<file path="src/rtl/pll_lock_sequencer_if.sv">
// pll_lock_sequencer_if: PLL lock/enable inputs and power/status outputs of the lock sequencer.
interface pll_lock_sequencer_if;
  logic       PLL_LOCK;
  logic       ENABLE;
  logic       POWERDOWN_N;
  logic       OUTx_EN;
  logic       READY;
  logic       FAULT;
  logic [2:0] RETRY_CNT;
  logic [2:0] STATE;
  modport master (
    output PLL_LOCK, ENABLE,
    input  POWERDOWN_N, OUTx_EN, READY, FAULT, RETRY_CNT, STATE
  );
  modport slave (
    input  PLL_LOCK, ENABLE,
    output POWERDOWN_N, OUTx_EN, READY, FAULT, RETRY_CNT, STATE
  );
endinterface

</file>
<file path="src/rtl/pll_lock_sequencer.sv">
// pll_lock_sequencer: powers up a PLL, waits for lock, enables its outputs and retries on timeout.
// Optional lock debounce filter is built when PLL_SEQ_LOCK_DEBOUNCE_EN is defined.
module pll_lock_sequencer #(
  parameter int PWRUP_CYCLES    = 256,
  parameter int LOCK_TIMEOUT    = 65535,
  parameter int EN_WAIT_CYCLES  = 32000,
  parameter int DIS_WAIT_CYCLES = 32000,
  parameter int MAX_RETRIES     = 3,
  parameter int DEBOUNCE_CYCLES = 8
) (
  input logic                    FREF,
  input logic                    RESET_N,
  pll_lock_sequencer_if.slave    pll
);
  typedef enum logic [2:0] {
    S_IDLE = 3'd0, S_PWRUP, S_LOCKWAIT, S_ENWAIT, S_RUN, S_DISWAIT, S_PDRETRY, S_FAIL
  } state_e;
  // Zero-length phases are treated as one cycle so every phase has a reachable end count.
  localparam logic [15:0] PW_END  = 16'((PWRUP_CYCLES    < 1 ? 1 : PWRUP_CYCLES)    - 1);
  localparam logic [15:0] LT_END  = 16'((LOCK_TIMEOUT    < 1 ? 1 : LOCK_TIMEOUT)    - 1);
  localparam logic [15:0] EN_END  = 16'((EN_WAIT_CYCLES  < 1 ? 1 : EN_WAIT_CYCLES)  - 1);
  localparam logic [15:0] DIS_END = 16'((DIS_WAIT_CYCLES < 1 ? 1 : DIS_WAIT_CYCLES) - 1);
  localparam logic [2:0]  MAX_R   = 3'(MAX_RETRIES);
  if (MAX_RETRIES < 0 || MAX_RETRIES > 7) begin : g_bad_retries
    $error("MAX_RETRIES must be in 0..7");
  end
  if (DEBOUNCE_CYCLES < 1 || DEBOUNCE_CYCLES > 255) begin : g_bad_debounce
    $error("DEBOUNCE_CYCLES must be in 1..255");
  end
  state_e      state_q, state_d;
  logic [15:0] cnt_q;
  logic [2:0]  retry_q, retry_d;
  logic        lock_m_q, lock_s_q, lock_f;
  logic        pd_q, oe_q, rdy_q, flt_q;
`ifdef PLL_SEQ_LOCK_DEBOUNCE_EN
  localparam logic [7:0] DB_END = 8'(DEBOUNCE_CYCLES - 1);
  logic [7:0] db_q;
  always_ff @(posedge FREF or negedge RESET_N)
    if (!RESET_N) db_q <= '0;
    else db_q <= !lock_s_q ? 8'd0 : (db_q == DB_END ? db_q : db_q + 8'd1);
  // Rises once lock_s has been high DEBOUNCE_CYCLES cycles, drops with lock_s.
  assign lock_f = lock_s_q && (db_q == DB_END);
`else
  assign lock_f = lock_s_q;
`endif
  always_comb begin
    state_d = state_q;
    case (state_q)
      S_IDLE:     state_d = pll.ENABLE ? S_PWRUP : S_IDLE;
      S_PWRUP:    state_d = !pll.ENABLE ? S_IDLE : (cnt_q == PW_END ? S_LOCKWAIT : S_PWRUP);
      S_LOCKWAIT: state_d = !pll.ENABLE ? S_IDLE : lock_f ? S_ENWAIT :
                            cnt_q != LT_END ? S_LOCKWAIT :
                            (retry_q < MAX_R ? S_PDRETRY : S_FAIL);
      S_ENWAIT:   state_d = (!pll.ENABLE || !lock_f) ? S_DISWAIT :
                            (cnt_q == EN_END ? S_RUN : S_ENWAIT);
      S_RUN:      state_d = (!pll.ENABLE || !lock_f) ? S_DISWAIT : S_RUN;
      S_DISWAIT:  state_d = cnt_q != DIS_END ? S_DISWAIT : (pll.ENABLE ? S_LOCKWAIT : S_IDLE);
      S_PDRETRY:  state_d = !pll.ENABLE ? S_IDLE : (cnt_q == PW_END ? S_PWRUP : S_PDRETRY);
      default:    state_d = pll.ENABLE ? S_FAIL : S_IDLE;
    endcase
    retry_d = (state_d == S_IDLE || state_d == S_RUN) ? 3'd0 :
              (state_q == S_LOCKWAIT && state_d == S_PDRETRY) ? retry_q + 3'd1 : retry_q;
  end
  // Outputs are decoded from the next state so they switch on the same edge as STATE.
  always_ff @(posedge FREF or negedge RESET_N)
    if (!RESET_N) begin
      state_q  <= S_IDLE;
      cnt_q    <= '0;
      retry_q  <= '0;
      lock_m_q <= 1'b0;
      lock_s_q <= 1'b0;
      pd_q     <= 1'b0;
      oe_q     <= 1'b0;
      rdy_q    <= 1'b0;
      flt_q    <= 1'b0;
    end else begin
      state_q  <= state_d;
      cnt_q    <= (state_d != state_q) ? 16'd0 : cnt_q + 16'd1;
      retry_q  <= retry_d;
      lock_m_q <= pll.PLL_LOCK;
      lock_s_q <= lock_m_q;
      pd_q     <= state_d inside {S_PWRUP, S_LOCKWAIT, S_ENWAIT, S_RUN, S_DISWAIT};
      oe_q     <= state_d inside {S_ENWAIT, S_RUN};
      rdy_q    <= state_d == S_RUN;
      flt_q    <= state_d == S_FAIL;
    end
  assign pll.POWERDOWN_N = pd_q;
  assign pll.OUTx_EN     = oe_q;
  assign pll.READY       = rdy_q;
  assign pll.FAULT       = flt_q;
  assign pll.RETRY_CNT   = retry_q;
  assign pll.STATE       = state_q;
endmodule

</file>
<file path="src/flat_wrapper.sv">
// flat-port wrapper written by rule: the top's interface ports become plain ports
module pll_lock_sequencer_flat 
#(
  parameter int PWRUP_CYCLES    = 256,
  parameter int LOCK_TIMEOUT    = 65535,
  parameter int EN_WAIT_CYCLES  = 32000,
  parameter int DIS_WAIT_CYCLES = 32000,
  parameter int MAX_RETRIES     = 3,
  parameter int DEBOUNCE_CYCLES = 8
)
  (FREF, RESET_N, pll_PLL_LOCK, pll_ENABLE, pll_POWERDOWN_N, pll_OUTx_EN, pll_READY, pll_FAULT, pll_RETRY_CNT, pll_STATE);
  pll_lock_sequencer_if pll_i ();
  input logic FREF;
  input logic RESET_N;
  input wire logic [$bits(pll_i.PLL_LOCK)-1:0] pll_PLL_LOCK;
  input wire logic [$bits(pll_i.ENABLE)-1:0] pll_ENABLE;
  output wire logic [$bits(pll_i.POWERDOWN_N)-1:0] pll_POWERDOWN_N;
  output wire logic [$bits(pll_i.OUTx_EN)-1:0] pll_OUTx_EN;
  output wire logic [$bits(pll_i.READY)-1:0] pll_READY;
  output wire logic [$bits(pll_i.FAULT)-1:0] pll_FAULT;
  output wire logic [$bits(pll_i.RETRY_CNT)-1:0] pll_RETRY_CNT;
  output wire logic [$bits(pll_i.STATE)-1:0] pll_STATE;
  assign pll_i.PLL_LOCK = pll_PLL_LOCK;
  assign pll_i.ENABLE = pll_ENABLE;
  assign pll_POWERDOWN_N = pll_i.POWERDOWN_N;
  assign pll_OUTx_EN = pll_i.OUTx_EN;
  assign pll_READY = pll_i.READY;
  assign pll_FAULT = pll_i.FAULT;
  assign pll_RETRY_CNT = pll_i.RETRY_CNT;
  assign pll_STATE = pll_i.STATE;
  pll_lock_sequencer #(.PWRUP_CYCLES(PWRUP_CYCLES), .LOCK_TIMEOUT(LOCK_TIMEOUT), .EN_WAIT_CYCLES(EN_WAIT_CYCLES), .DIS_WAIT_CYCLES(DIS_WAIT_CYCLES), .MAX_RETRIES(MAX_RETRIES), .DEBOUNCE_CYCLES(DEBOUNCE_CYCLES)) u_core (.FREF(FREF), .RESET_N(RESET_N), .pll(pll_i));
endmodule
</file>
<file path="config.mk">
export PLATFORM = ihp-sg13g2
export DESIGN_NAME = pll_lock_sequencer_flat
export DESIGN_NICKNAME = d
export VERILOG_FILES = /design/src/rtl/pll_lock_sequencer_if.sv /design/src/rtl/pll_lock_sequencer.sv /design/src/flat_wrapper.sv
export SDC_FILE = /design/constraint.sdc
export NUM_CORES = 1
export LEC_CHECK = 0
export ABC_AREA = 1
export BUFFER_PORTS_ARGS = -buffer_cell sg13g2_buf_2
export CELL_PAD_IN_SITES_DETAIL_PLACEMENT = 1
export CELL_PAD_IN_SITES_GLOBAL_PLACEMENT = 2
export CORE_ASPECT_RATIO = 1.75
export CORE_MARGIN = 20
export CORE_UTILIZATION = 35
export DETAILED_ROUTE_END_ITERATION = 6
export HOLD_SLACK_MARGIN = 0.03
export PLACE_DENSITY_LB_ADDON = 0.08
export RECOVER_POWER = 50
export SETUP_SLACK_MARGIN = 0.2
export SLEW_MARGIN = 20
export SYNTH_ARGS = -nofsm -noshare
export SYNTH_HDL_FRONTEND = slang
export SYNTH_SLANG_ARGS = --single-unit
</file>
<file path="constraint.sdc">
create_clock -name FREF -period 1.5 [get_ports FREF]
set_input_delay 0.075 -clock FREF [delete_from_list [all_inputs] [get_ports FREF]]
set_output_delay 0.075 -clock FREF [all_outputs]
set_load 0.01 [all_outputs]
</file>
==> results of run 1 <==
through the flow:
| stage | std cells | setup TNS [ps] |
|---|---|---|
| 2_1_floorplan | 202 | 0 |
| 3_3_place_gp | 236 | -833.3 |
| 3_5_place_dp | 236 | -942.6 |
| 4_1_cts | 255 | 0 |
| 5_1_grt | 258 | -1537 |
| 6_report | 258 | 0 |
power by group through the flow:
stage / Combinational (uW) / Sequential [uW] / Clock (uW)
after floorplan: 2.32 / 1000 / 0
after global placement: 18.8 / 1000 / 0
after detailed placement: 19.4 / 1000 / 0
after CTS: 21.0 / 985 / 334
after global routing: 22.3 / 983 / 365
final: 20.2 / 985 / 323
layout make-up:
cell class                 count  area share, %
inverter                      23          3.620
multi-input combinational    149          41.78
sequential                    28          38.36
timing repair buffer          50          13.62
clock buffer                   8          2.614
critical path, delay by kind of cell, from the launching register on:
| kind | cells | cell delay, ps |
|---|---|---|
| and+or+nand+nor | 9 | 850 |
| buffers and inverters | 3 | 280 |
| DFF | 1 | 200 |
cells by family (layout without fill, tap and decap cells):
logic type                Yosys count  in the layout  share of synthesized area [%]
xor gates and xnor gates           14             14                          6.867
buffers and inverters              25             81                          5.886
AOI/OAI and AO/OA                   7              7                          2.146
and+or+nand+nor                   128            128                          38.75
DFF                                28             28                          46.35
layer usage:
metal / vias to the layer above / GRT usage (%) / routed length, um
Metal5: - / 0 / 0
Metal4: 0 / 0.4655 / 157
Metal3: 17 / 5.388 / 1877
Metal2: 618 / 16.05 / 4044
Metal1: 772 / - / -
cell usage in the layout (no fill, tap or decap):
| cell type | Yosys | layout |
|---|---|---|
| buf_8 | 2 | 5 |
| nor3_2 | 11 | 17 |
| inv_2 | 1 | 3 |
| and2_1 | 2 | 2 |
| xor2_1 | 2 | 2 |
| nor2b_1 | 10 | 8 |
| buf_2 | 0 | 17 |
| nand2_1 | 38 | 32 |
| buf_1 | 0 | 29 |
| dfrbpq_1 | 28 | 21 |
| nor2b_2 | 0 | 2 |
| xnor2_1 | 12 | 12 |
| nand2_2 | 5 | 11 |
| nor3_1 | 11 | 5 |
| inv_1 | 22 | 20 |
| dfrbpq_2 | 0 | 7 |
| nand4_1 | 1 | 1 |
| dlygate4sd3_1 | 0 | 1 |
| buf_4 | 0 | 6 |
| nand2b_1 | 4 | 4 |
| nor2_2 | 6 | 12 |
| a21oi_1 | 2 | 2 |
| nor2_1 | 26 | 20 |
| nand3_1 | 14 | 14 |
| o21ai_1 | 5 | 5 |
path summary, 6_finish.rpt:
check	start	end	slack (ps)	cells past startpoint
worst max-delay path	u_core.cnt_q[3]	u_core.cnt_q[6]	60	12
worst max register to register	u_core.cnt_q[3]	u_core.cnt_q[6]	60	12
worst min-delay path	RESET_N	u_core.pll.STATE[1]	200	1
max in group asynchronous	RESET_N	u_core.lock_m_q	990	2
worst min register to register	u_core.lock_m_q	u_core.lock_f	200	0
min in group FREF	u_core.lock_m_q	u_core.lock_f	200	0
flip-flops by register name, indices dropped and copies added, names as in the netlist:
signal and flops:
u_core.pll.READY 1, u_core.pll.OUTx_EN 1, u_core.pll.FAULT 1, u_core.pll.STATE 3
u_core.pll.POWERDOWN_N 1, u_core.lock_m_q 1, u_core.lock_f 1, u_core.cnt_q 16
u_core.pll.RETRY_CNT 3
what timing repair did:
action,CTS,global route
gates resized for setup,23,11
setup buffers,10,3
hold buffers,1,0
pin swaps,12,10
cloned,0,0
setup endpoints to repair,23,26
endpoints found under the hold margin,1,0
==> results.ini, run 1 <==
[outcome]
status=complete, no violations

[clocking]
clk_path_buf_depth=2
cts_buffers=5
cts.sinks=28
clkLatencyLatePin_ps=200
h-tree-depth=2
cts_tree=done
cts.clk_slew.worst_paths_ps=60
cts_root_buf=buf_4

[layout]
syn_to_final_growth_pct=21.95
design_area_um2=3609
nNetsFinal=261
diodes=0
n_fill_cell=597
drive_above_1_share_pct=31.01
seqCellArea_um2=1384
multi_input_area_um2=1508
final_core_util_pct=44.56

[synth]
syn_area_um2=2959
synthTopCellsByCount=nand2_1 (38), dfrbpq_1 (28), nor2_1 (26)
synth_cell_type_count=19
syn_nets=206
synthCells=202
yosysTopAreaCellShare_pct=46.35
synth_most_common_cell=nand2_1
ys.flop_type=dfrbpq_1
yosysWarnings=1
ys_seq_elements=28
synthTopCellsByArea=dfrbpq_1 (46%), nand2_1 (9.3%), nor2_1 (6.4%), nor3_2 (6.1%), xnor2_1 (5.9%)
ys_seq_area_share_pct=46.35
yosysTopAreaCell=dfrbpq_1
avgSynthCellArea_um2=14.65

[timing]
period_minus_slack_ps=1443
skew_ps=8.526
finalHoldViolCount=0
setup_ws_ps=57.18
fin_hold_ws_ps=195.2
drv_fanout=0
setup_viol_count_final=0
fmax_mhz=693.1
rsz0062_at_grt=true
min_period_over_period_pct=96.19
slew_viol_final=0
worst_slew_pin_slew_ps=240.8
slew_headroom_pct=90.39

[power_and_ir_drop]
peakVddDrop_uv=3399
clock_power_share_pct=24.3
leakagePower_uw=0.2713
total_power_uw=1328
power_frac_seq_pct=74.2
powerDensity_nw_per_um2=368.0
power.share.combinational_pct=1.5
swShare_pct=14.41
power_switching_uw=191.4
p_int_uw=1136

[place]
post-place-ws_ps=-76.34
dpl_cell_area_um2=3248
dp_hpwl_um=4771
routabilityCongestion=0.4785
port_buffers=13

[flow_run]
max-cap-violations=0

[critical_path]
worstPathCellList=nand2_2 > nor2_2 > nand3_1 > nor2_2 > inv_2 > nand3_1 > buf_2 > nand4_1 > nand2_1 > nand2_2 > buf_4 > nor3_2
cp_data_required_time_ps=1580
cp_data_arrival_time_ps=1520
path_max_fanout=7
cpMaxStageDelayCell=dfrbpq_2
crit_type=register to register
slowest_delay_ps=200
worstSetupEndpointType=register
start_kind=register

[route]
drcViolationCount=0
wl_per_cell_um=23.56
firstDrtPassIters=4
antenna_left=0
drt_iter0_markers=61
drt-vias-per-instance=5.453
vias=1407
wl_um=6079

[floorplanning]
initial_core_util_pct=36.54
io_pins=14
die_w_um=109.5
taps=0
coreArea_um2=8099
die_y_um=161.6
die_area_um2=17700
rows=31

[grt]
grt_usage_pct=5.073
overflow=0
antenna_found_initial=0
grt_pass1_vias=1510
grt_max_degree=9
grt_pass1_wl_um=9871

[hold_path]
holdCritPathClass=input pin to asynchronous set/reset pin

Note: power is estimated with default switching activity, not from simulation.
==> run 2, diff against run 1 <==
Settings changed: CELL_PAD_IN_SITES_DETAIL_PLACEMENT 1 to default, CELL_PAD_IN_SITES_GLOBAL_PLACEMENT 2 to default.
==> results.ini, run 2 (synthesis results as in run 1) <==
[power_and_ir_drop]
leakagePower_uw=0.2779  ; +2.5%
peakVddDrop_uv=3363  ; -1.1%
total_power_uw=1310  ; -1.3%
powerDensity_nw_per_um2=332.4  ; -9.7%

[critical_path]
worstPathCellList=nand2_2 > nor2_2 > buf_2 > nand3_1 > buf_4 > nor2_2 > buf_1 > nand3_1 > nand3_1 > nor2_2 > nor2_2 > nor2_2 > buf_8 > buf_8 > nor3_2
cpMaxStageDelayCell=dfrbpq_2
slowest_delay_ps=200  ; about the same
path_max_fanout=5  ; -2
crit_type=register to register
cp_data_required_time_ps=1570  ; about the same
start_kind=register
worstSetupEndpointType=register
cp_data_arrival_time_ps=1630  ; +110 ps
crit_path_frequent_cell=nor2_2

[timing]
setup_tns_ps=-582.7  ; -582.7 ps
slew_viol_final=0  ; unchanged
finalHoldViolCount=0  ; unchanged
min_period_over_period_pct=103.8  ; +7.6 points
fmax_mhz=642.5  ; -7.3%
skew_ps=7.102  ; -1.424 ps
setup_viol_count_final=17  ; +17
setup_ws_ps=-56.45  ; -113.6 ps
worst_slew_pin_slew_ps=227.6  ; -13.24 ps
rsz0062_at_grt=true
slew_headroom_pct=90.92  ; +0.53 points
period_minus_slack_ps=1556  ; +113.6 ps
drv_fanout=0  ; unchanged

[grt]
antenna_found_initial=0  ; unchanged
grt_pass1_vias=1520  ; +0.66%
grt_max_degree=9  ; unchanged
grt_pass1_wl_um=9676  ; -2.0%
busiest_layer=Metal2
metal2_usage_pct=15.55  ; -0.49 points
grtUsagemetal4_pct=0.4929  ; +0.027 points
grt_usage_pct=4.962  ; -0.11 points
overflow=0  ; unchanged
grtUsagemetal3_pct=5.348  ; -0.040 points

[layout]
final_core_util_pct=48.68  ; +4.1 points
drive_above_1_share_pct=32.30  ; +1.3 points
nNetsFinal=295  ; +13%
regMostFlops=u_core.cnt_q
instances_no_fill=291  ; +13%
diodes=0  ; unchanged
layout_common_cells=buf_1 (55), nand2_1 (32), dfrbpq_1 (22)
largest_reg_flops=16  ; unchanged
final_common_cell=buf_1
syn_to_final_growth_pct=33.23

[flow_run]
max-cap-violations=0  ; unchanged

[hold_path]
holdCritPathClass=input pin to asynchronous set/reset pin

[floorplanning]
die_y_um=161.6  ; unchanged
rows=31  ; unchanged
die_area_um2=17700  ; unchanged
initial_core_util_pct=36.54  ; unchanged
taps=0  ; unchanged
coreArea_um2=8099  ; unchanged
die_w_um=109.5  ; unchanged
io_pins=14  ; unchanged

[clocking]
cts_tree=done
cts_root_buf=buf_4
cts.clk_slew.worst_paths_ps=50  ; about the same
h-tree-depth=2  ; unchanged
cts.sinks=28  ; unchanged
clk_path_buf_depth=2  ; unchanged
cts_buffers=5  ; unchanged
clkLatencyLatePin_ps=200  ; about the same

[route]
wl_um=6138  ; +0.97%
vias=1607  ; +14%
drcViolationCount=0  ; unchanged
drt_iter0_markers=123  ; +100%
firstDrtPassIters=4  ; unchanged
drt-vias-per-instance=5.522  ; +1.3%
antenna_left=0  ; unchanged
wl_per_cell_um=21.09  ; -10%

[place]
dp_hpwl_um=4500  ; -5.7%
port_buffers=13  ; unchanged
post-place-ws_ps=-9.846  ; +66.49 ps
place_inst=249  ; +5.5%
routabilityCongestion=0.4751  ; -0.71%

[outcome]
violations=negative setup slack
status=finished, violations left

-- run 2: final timing paths --
check | startpoint | end | slack [ps] | depth (start not counted)
min in group FREF | u_core.lock_m_q | u_core.lock_f | 190 | 0
hold reg to reg | u_core.lock_m_q | u_core.lock_f | 190 | 0
setup / recovery | u_core.cnt_q[0] | u_core.cnt_q[3] | -60 | 15
max in group asynchronous | RESET_N | u_core.pll.READY | 910 | 3
setup reg to reg | u_core.cnt_q[0] | u_core.cnt_q[3] | -60 | 15
hold / removal | RESET_N | u_core.cnt_q[0] | 160 | 1
-- run 2: cell type report --
cell class | count | area [um^2]
multi-input cells | 149 | 1542
flip-flops and latches | 28 | 1383
repair buffers | 84 | 798.3
inverters | 23 | 132.5
fillers | 503 | 4157
clock buffers | 7 | 87.09
-- run 2: layer usage --
| layer | wire length (um) | up-vias |
|---|---|---|
| Metal1 | - | 839 |
| Metal2 | 3763 | 710 |
| Metal3 | 1958 | 58 |
| Metal4 | 417 | 0 |
| Metal5 | 0 | - |
-- run 2: report_power, final --
group / internal, uW / total, uW / switching (uW)
Clock: 139 / 305 / 166
Sequential: 985 / 986 / 0.960
Combinational: 5.60 / 19.5 / 13.8
Total: 1130 / 1310 / 181
-- run 2: metrics by stage --
step / cell area (um^2) / hold slack [ps]
after floorplan: 2977 / 107.2
after global placement: 3366 / 166.7
after detailed placement: 3366 / 167.0
after CTS: 3834 / 91.72
after global routing: 3943 / 155.4
final: 3943 / 156.3
-- run 2: critical path: cells and delay by family, from the launching register on --
kind / cells / cell delay [ps]
flip-flops: 1 / 200
buffers and inverters: 5 / 460
AND/OR/NAND/NOR: 10 / 780
-- run 2: what timing repair did --
action,in CTS,in global routing
endpoints found under the setup margin,23,25
gates resized for setup,29,15
setup buffers,27,7
hold buffers,1,0
endpoints found under the hold margin,1,0
pin swaps,16,18
==> run 3, diff against run 2 <==
Settings changed: CAP_MARGIN from default to 25, CORE_MARGIN 20 to default, CTS_CLUSTER_DIAMETER from default to 40.
==> results.ini, run 3 (synthesis results as in run 1) <==
[timing]
min_period_over_period_pct=98.03  ; -5.7 points
finalHoldViolCount=0  ; unchanged
worst_slew_pin_slew_ps=227.4  ; -0.1647 ps
drv_fanout=0  ; unchanged
setup_viol_count_final=0  ; -17
slew_viol_final=0  ; unchanged
setup_tns_ps=0  ; +582.7 ps
fmax_mhz=680.0  ; +5.8%
rsz0062_at_grt=true
slew_headroom_pct=90.93  ; about the same
setup_ws_ps=29.51  ; +85.95 ps
skew_ps=6.629  ; -0.4731 ps
fin_hold_ws_ps=184.9  ; +28.65 ps
period_minus_slack_ps=1470  ; -85.95 ps

[route]
wl_um=6100  ; -0.62%
wl_metal2_um=3779  ; +0.43%
drcViolationCount=0  ; unchanged
firstDrtPassIters=4  ; unchanged
vias=1587  ; -1.2%
dr_wl_metal3_um=1901  ; -2.9%
top_layer_used=Metal4
drt_iter0_markers=133  ; +8.1%
antenna_left=0  ; unchanged
drt-vias-per-instance=5.472  ; -0.90%
wl_per_cell_um=21.03  ; -0.28%
wl_metal4_um=419  ; +0.48%

[layout]
drive_above_1_share_pct=40.34  ; +8.0 points
syn_to_final_growth_pct=34.33
diodes=0  ; unchanged
final_common_cell=buf_1
instances_no_fill=290  ; -0.34%
regMostFlops=u_core.cnt_q
nNetsFinal=293  ; -0.68%
largest_reg_flops=16  ; unchanged
layout_common_cells=buf_1 (61), nand2_2 (26), nor3_2 (20)

[outcome]
status=complete, no violations

[critical_path]
worstSetupStartpoint=u_core.pll.STATE[2]
cpMaxStageDelayCell=dfrbpq_2
cp_data_required_time_ps=1590  ; +20 ps
crit_type=register to register
path_max_fanout=4  ; -1
crit_path_frequent_cell=nor2_2
r2r-start=u_core.pll.STATE[2]
slowest_delay_ps=210  ; about the same
start_kind=register
worstPathCellList=buf_1 > nand2_1 > nor2_1 > inv_1 > o21ai_1 > nor2_1 > nor2b_1 > nand3_1 > nor2_2 > nor2_2 > nor2_2 > buf_1 > nor3_2
cp_num_buf_inv=3  ; -2
cp_top_family=simple AND/OR/NAND/NOR gates
cp_data_arrival_time_ps=1560  ; -70 ps
worstSetupEndpointType=register

[power_and_ir_drop]
powerDensity_nw_per_um2=333.1  ; +0.21%
peakVddDrop_uv=4067  ; +21%
leakagePower_uw=0.2771  ; -0.30%

[clocking]
cts.clk_slew.worst_paths_ps=60  ; about the same
h-tree-depth=2  ; unchanged
cts.sinks=28  ; unchanged
clk_path_buf_depth=2  ; unchanged
cts_root_buf=buf_4
cts_buffers=5  ; unchanged
cts_tree=done
clkLatencyLatePin_ps=200  ; about the same

[hold_path]
holdCritPathClass=input pin to asynchronous set/reset pin

[place]
routabilityCongestion=0.4953  ; +4.3%
post-place-ws_ps=-31.60  ; -21.75 ps
port_buffers=13  ; unchanged
place_inst=235  ; -5.6%
dp_hpwl_um=4190  ; -6.9%

[floorplanning]
rows=31  ; unchanged
io_pins=14  ; unchanged
coreArea_um2=8099  ; unchanged
die_y_um=156.6  ; -3.1%
initial_core_util_pct=36.54  ; unchanged
die_w_um=104.5  ; -4.6%
taps=0  ; unchanged
die_area_um2=16370  ; -7.5%

[grt]
grt_usage_pct=5.397  ; +0.44 points
grt_pass1_wl_um=9482  ; -2.0%
grt_max_degree=9  ; unchanged
overflow=0  ; unchanged
antenna_found_initial=0  ; unchanged
grt_pass1_vias=1495  ; -1.6%

[flow_run]
max-cap-violations=0  ; unchanged

## run 3: cell types whose count changed in the layout (fill, tap and decap cells not counted), sizes merged
cell	delta
buf	-1
## run 3: per-stage QoR
step	power, uW	utilization (%)	cell area [um^2]
2_1_floorplan	1002	-	2977
3_3_place_gp	1017	39.81	3224
3_5_place_dp	1018	39.81	3224
4_1_cts	1332	46.10	3734
5_1_grt	1369	49.08	3975
6_report	1324	49.08	3975
## run 3: layer usage
| metal | vias to the layer above | track usage, % |
|---|---|---|
| Metal1 | 835 | - |
| Metal4 | 0 | 0.4772 |
| Metal2 | 684 | 16.73 |
| Metal3 | 68 | 5.884 |
| Metal5 | - | 0 |
## run 3: layout make-up
class	count	area, um^2
clock buffer	8	94.35
fill	495	4124
inverter	23	136.1
multi-input combinational	149	1613
sequential	28	1399
timing repair buffer	82	733.0
## run 3: final timing paths
check | to | slack (ps) | cells after the start
setup reg to reg | u_core.cnt_q[5] | 30 | 13
setup / recovery | u_core.cnt_q[5] | 30 | 13
max in group asynchronous | u_core.pll.POWERDOWN_N | 1020 | 2
hold reg to reg | u_core.lock_f | 210 | 0
hold / removal | u_core.cnt_q[12] | 180 | 1
min in group FREF | u_core.lock_f | 210 | 0
## run 3: timing repair
item                                    in CTS  in global routing
setup buffers                               32                 14
gates resized for setup                     43                 32
cloned                                       0                  0
pin swaps                                   15                 18
hold buffers                                 1                  0
hold endpoints to repair                     1                  0
endpoints found under the setup margin      23                 25
## run 3: worst reg2reg max path, delay by kind of cell, from the launching register on
family / cells / stage delay, ps
AOI/OAI and AO/OA: 1 / 50
buffers and inverters: 3 / 250
DFF: 1 / 210
and+or+nand+nor: 9 / 870
## run 3: where the power goes
part           switching (uW)  internal (uW)
clock                     171            146
sequential              0.803            986
combinational            14.4           5.22
total                     186           1140
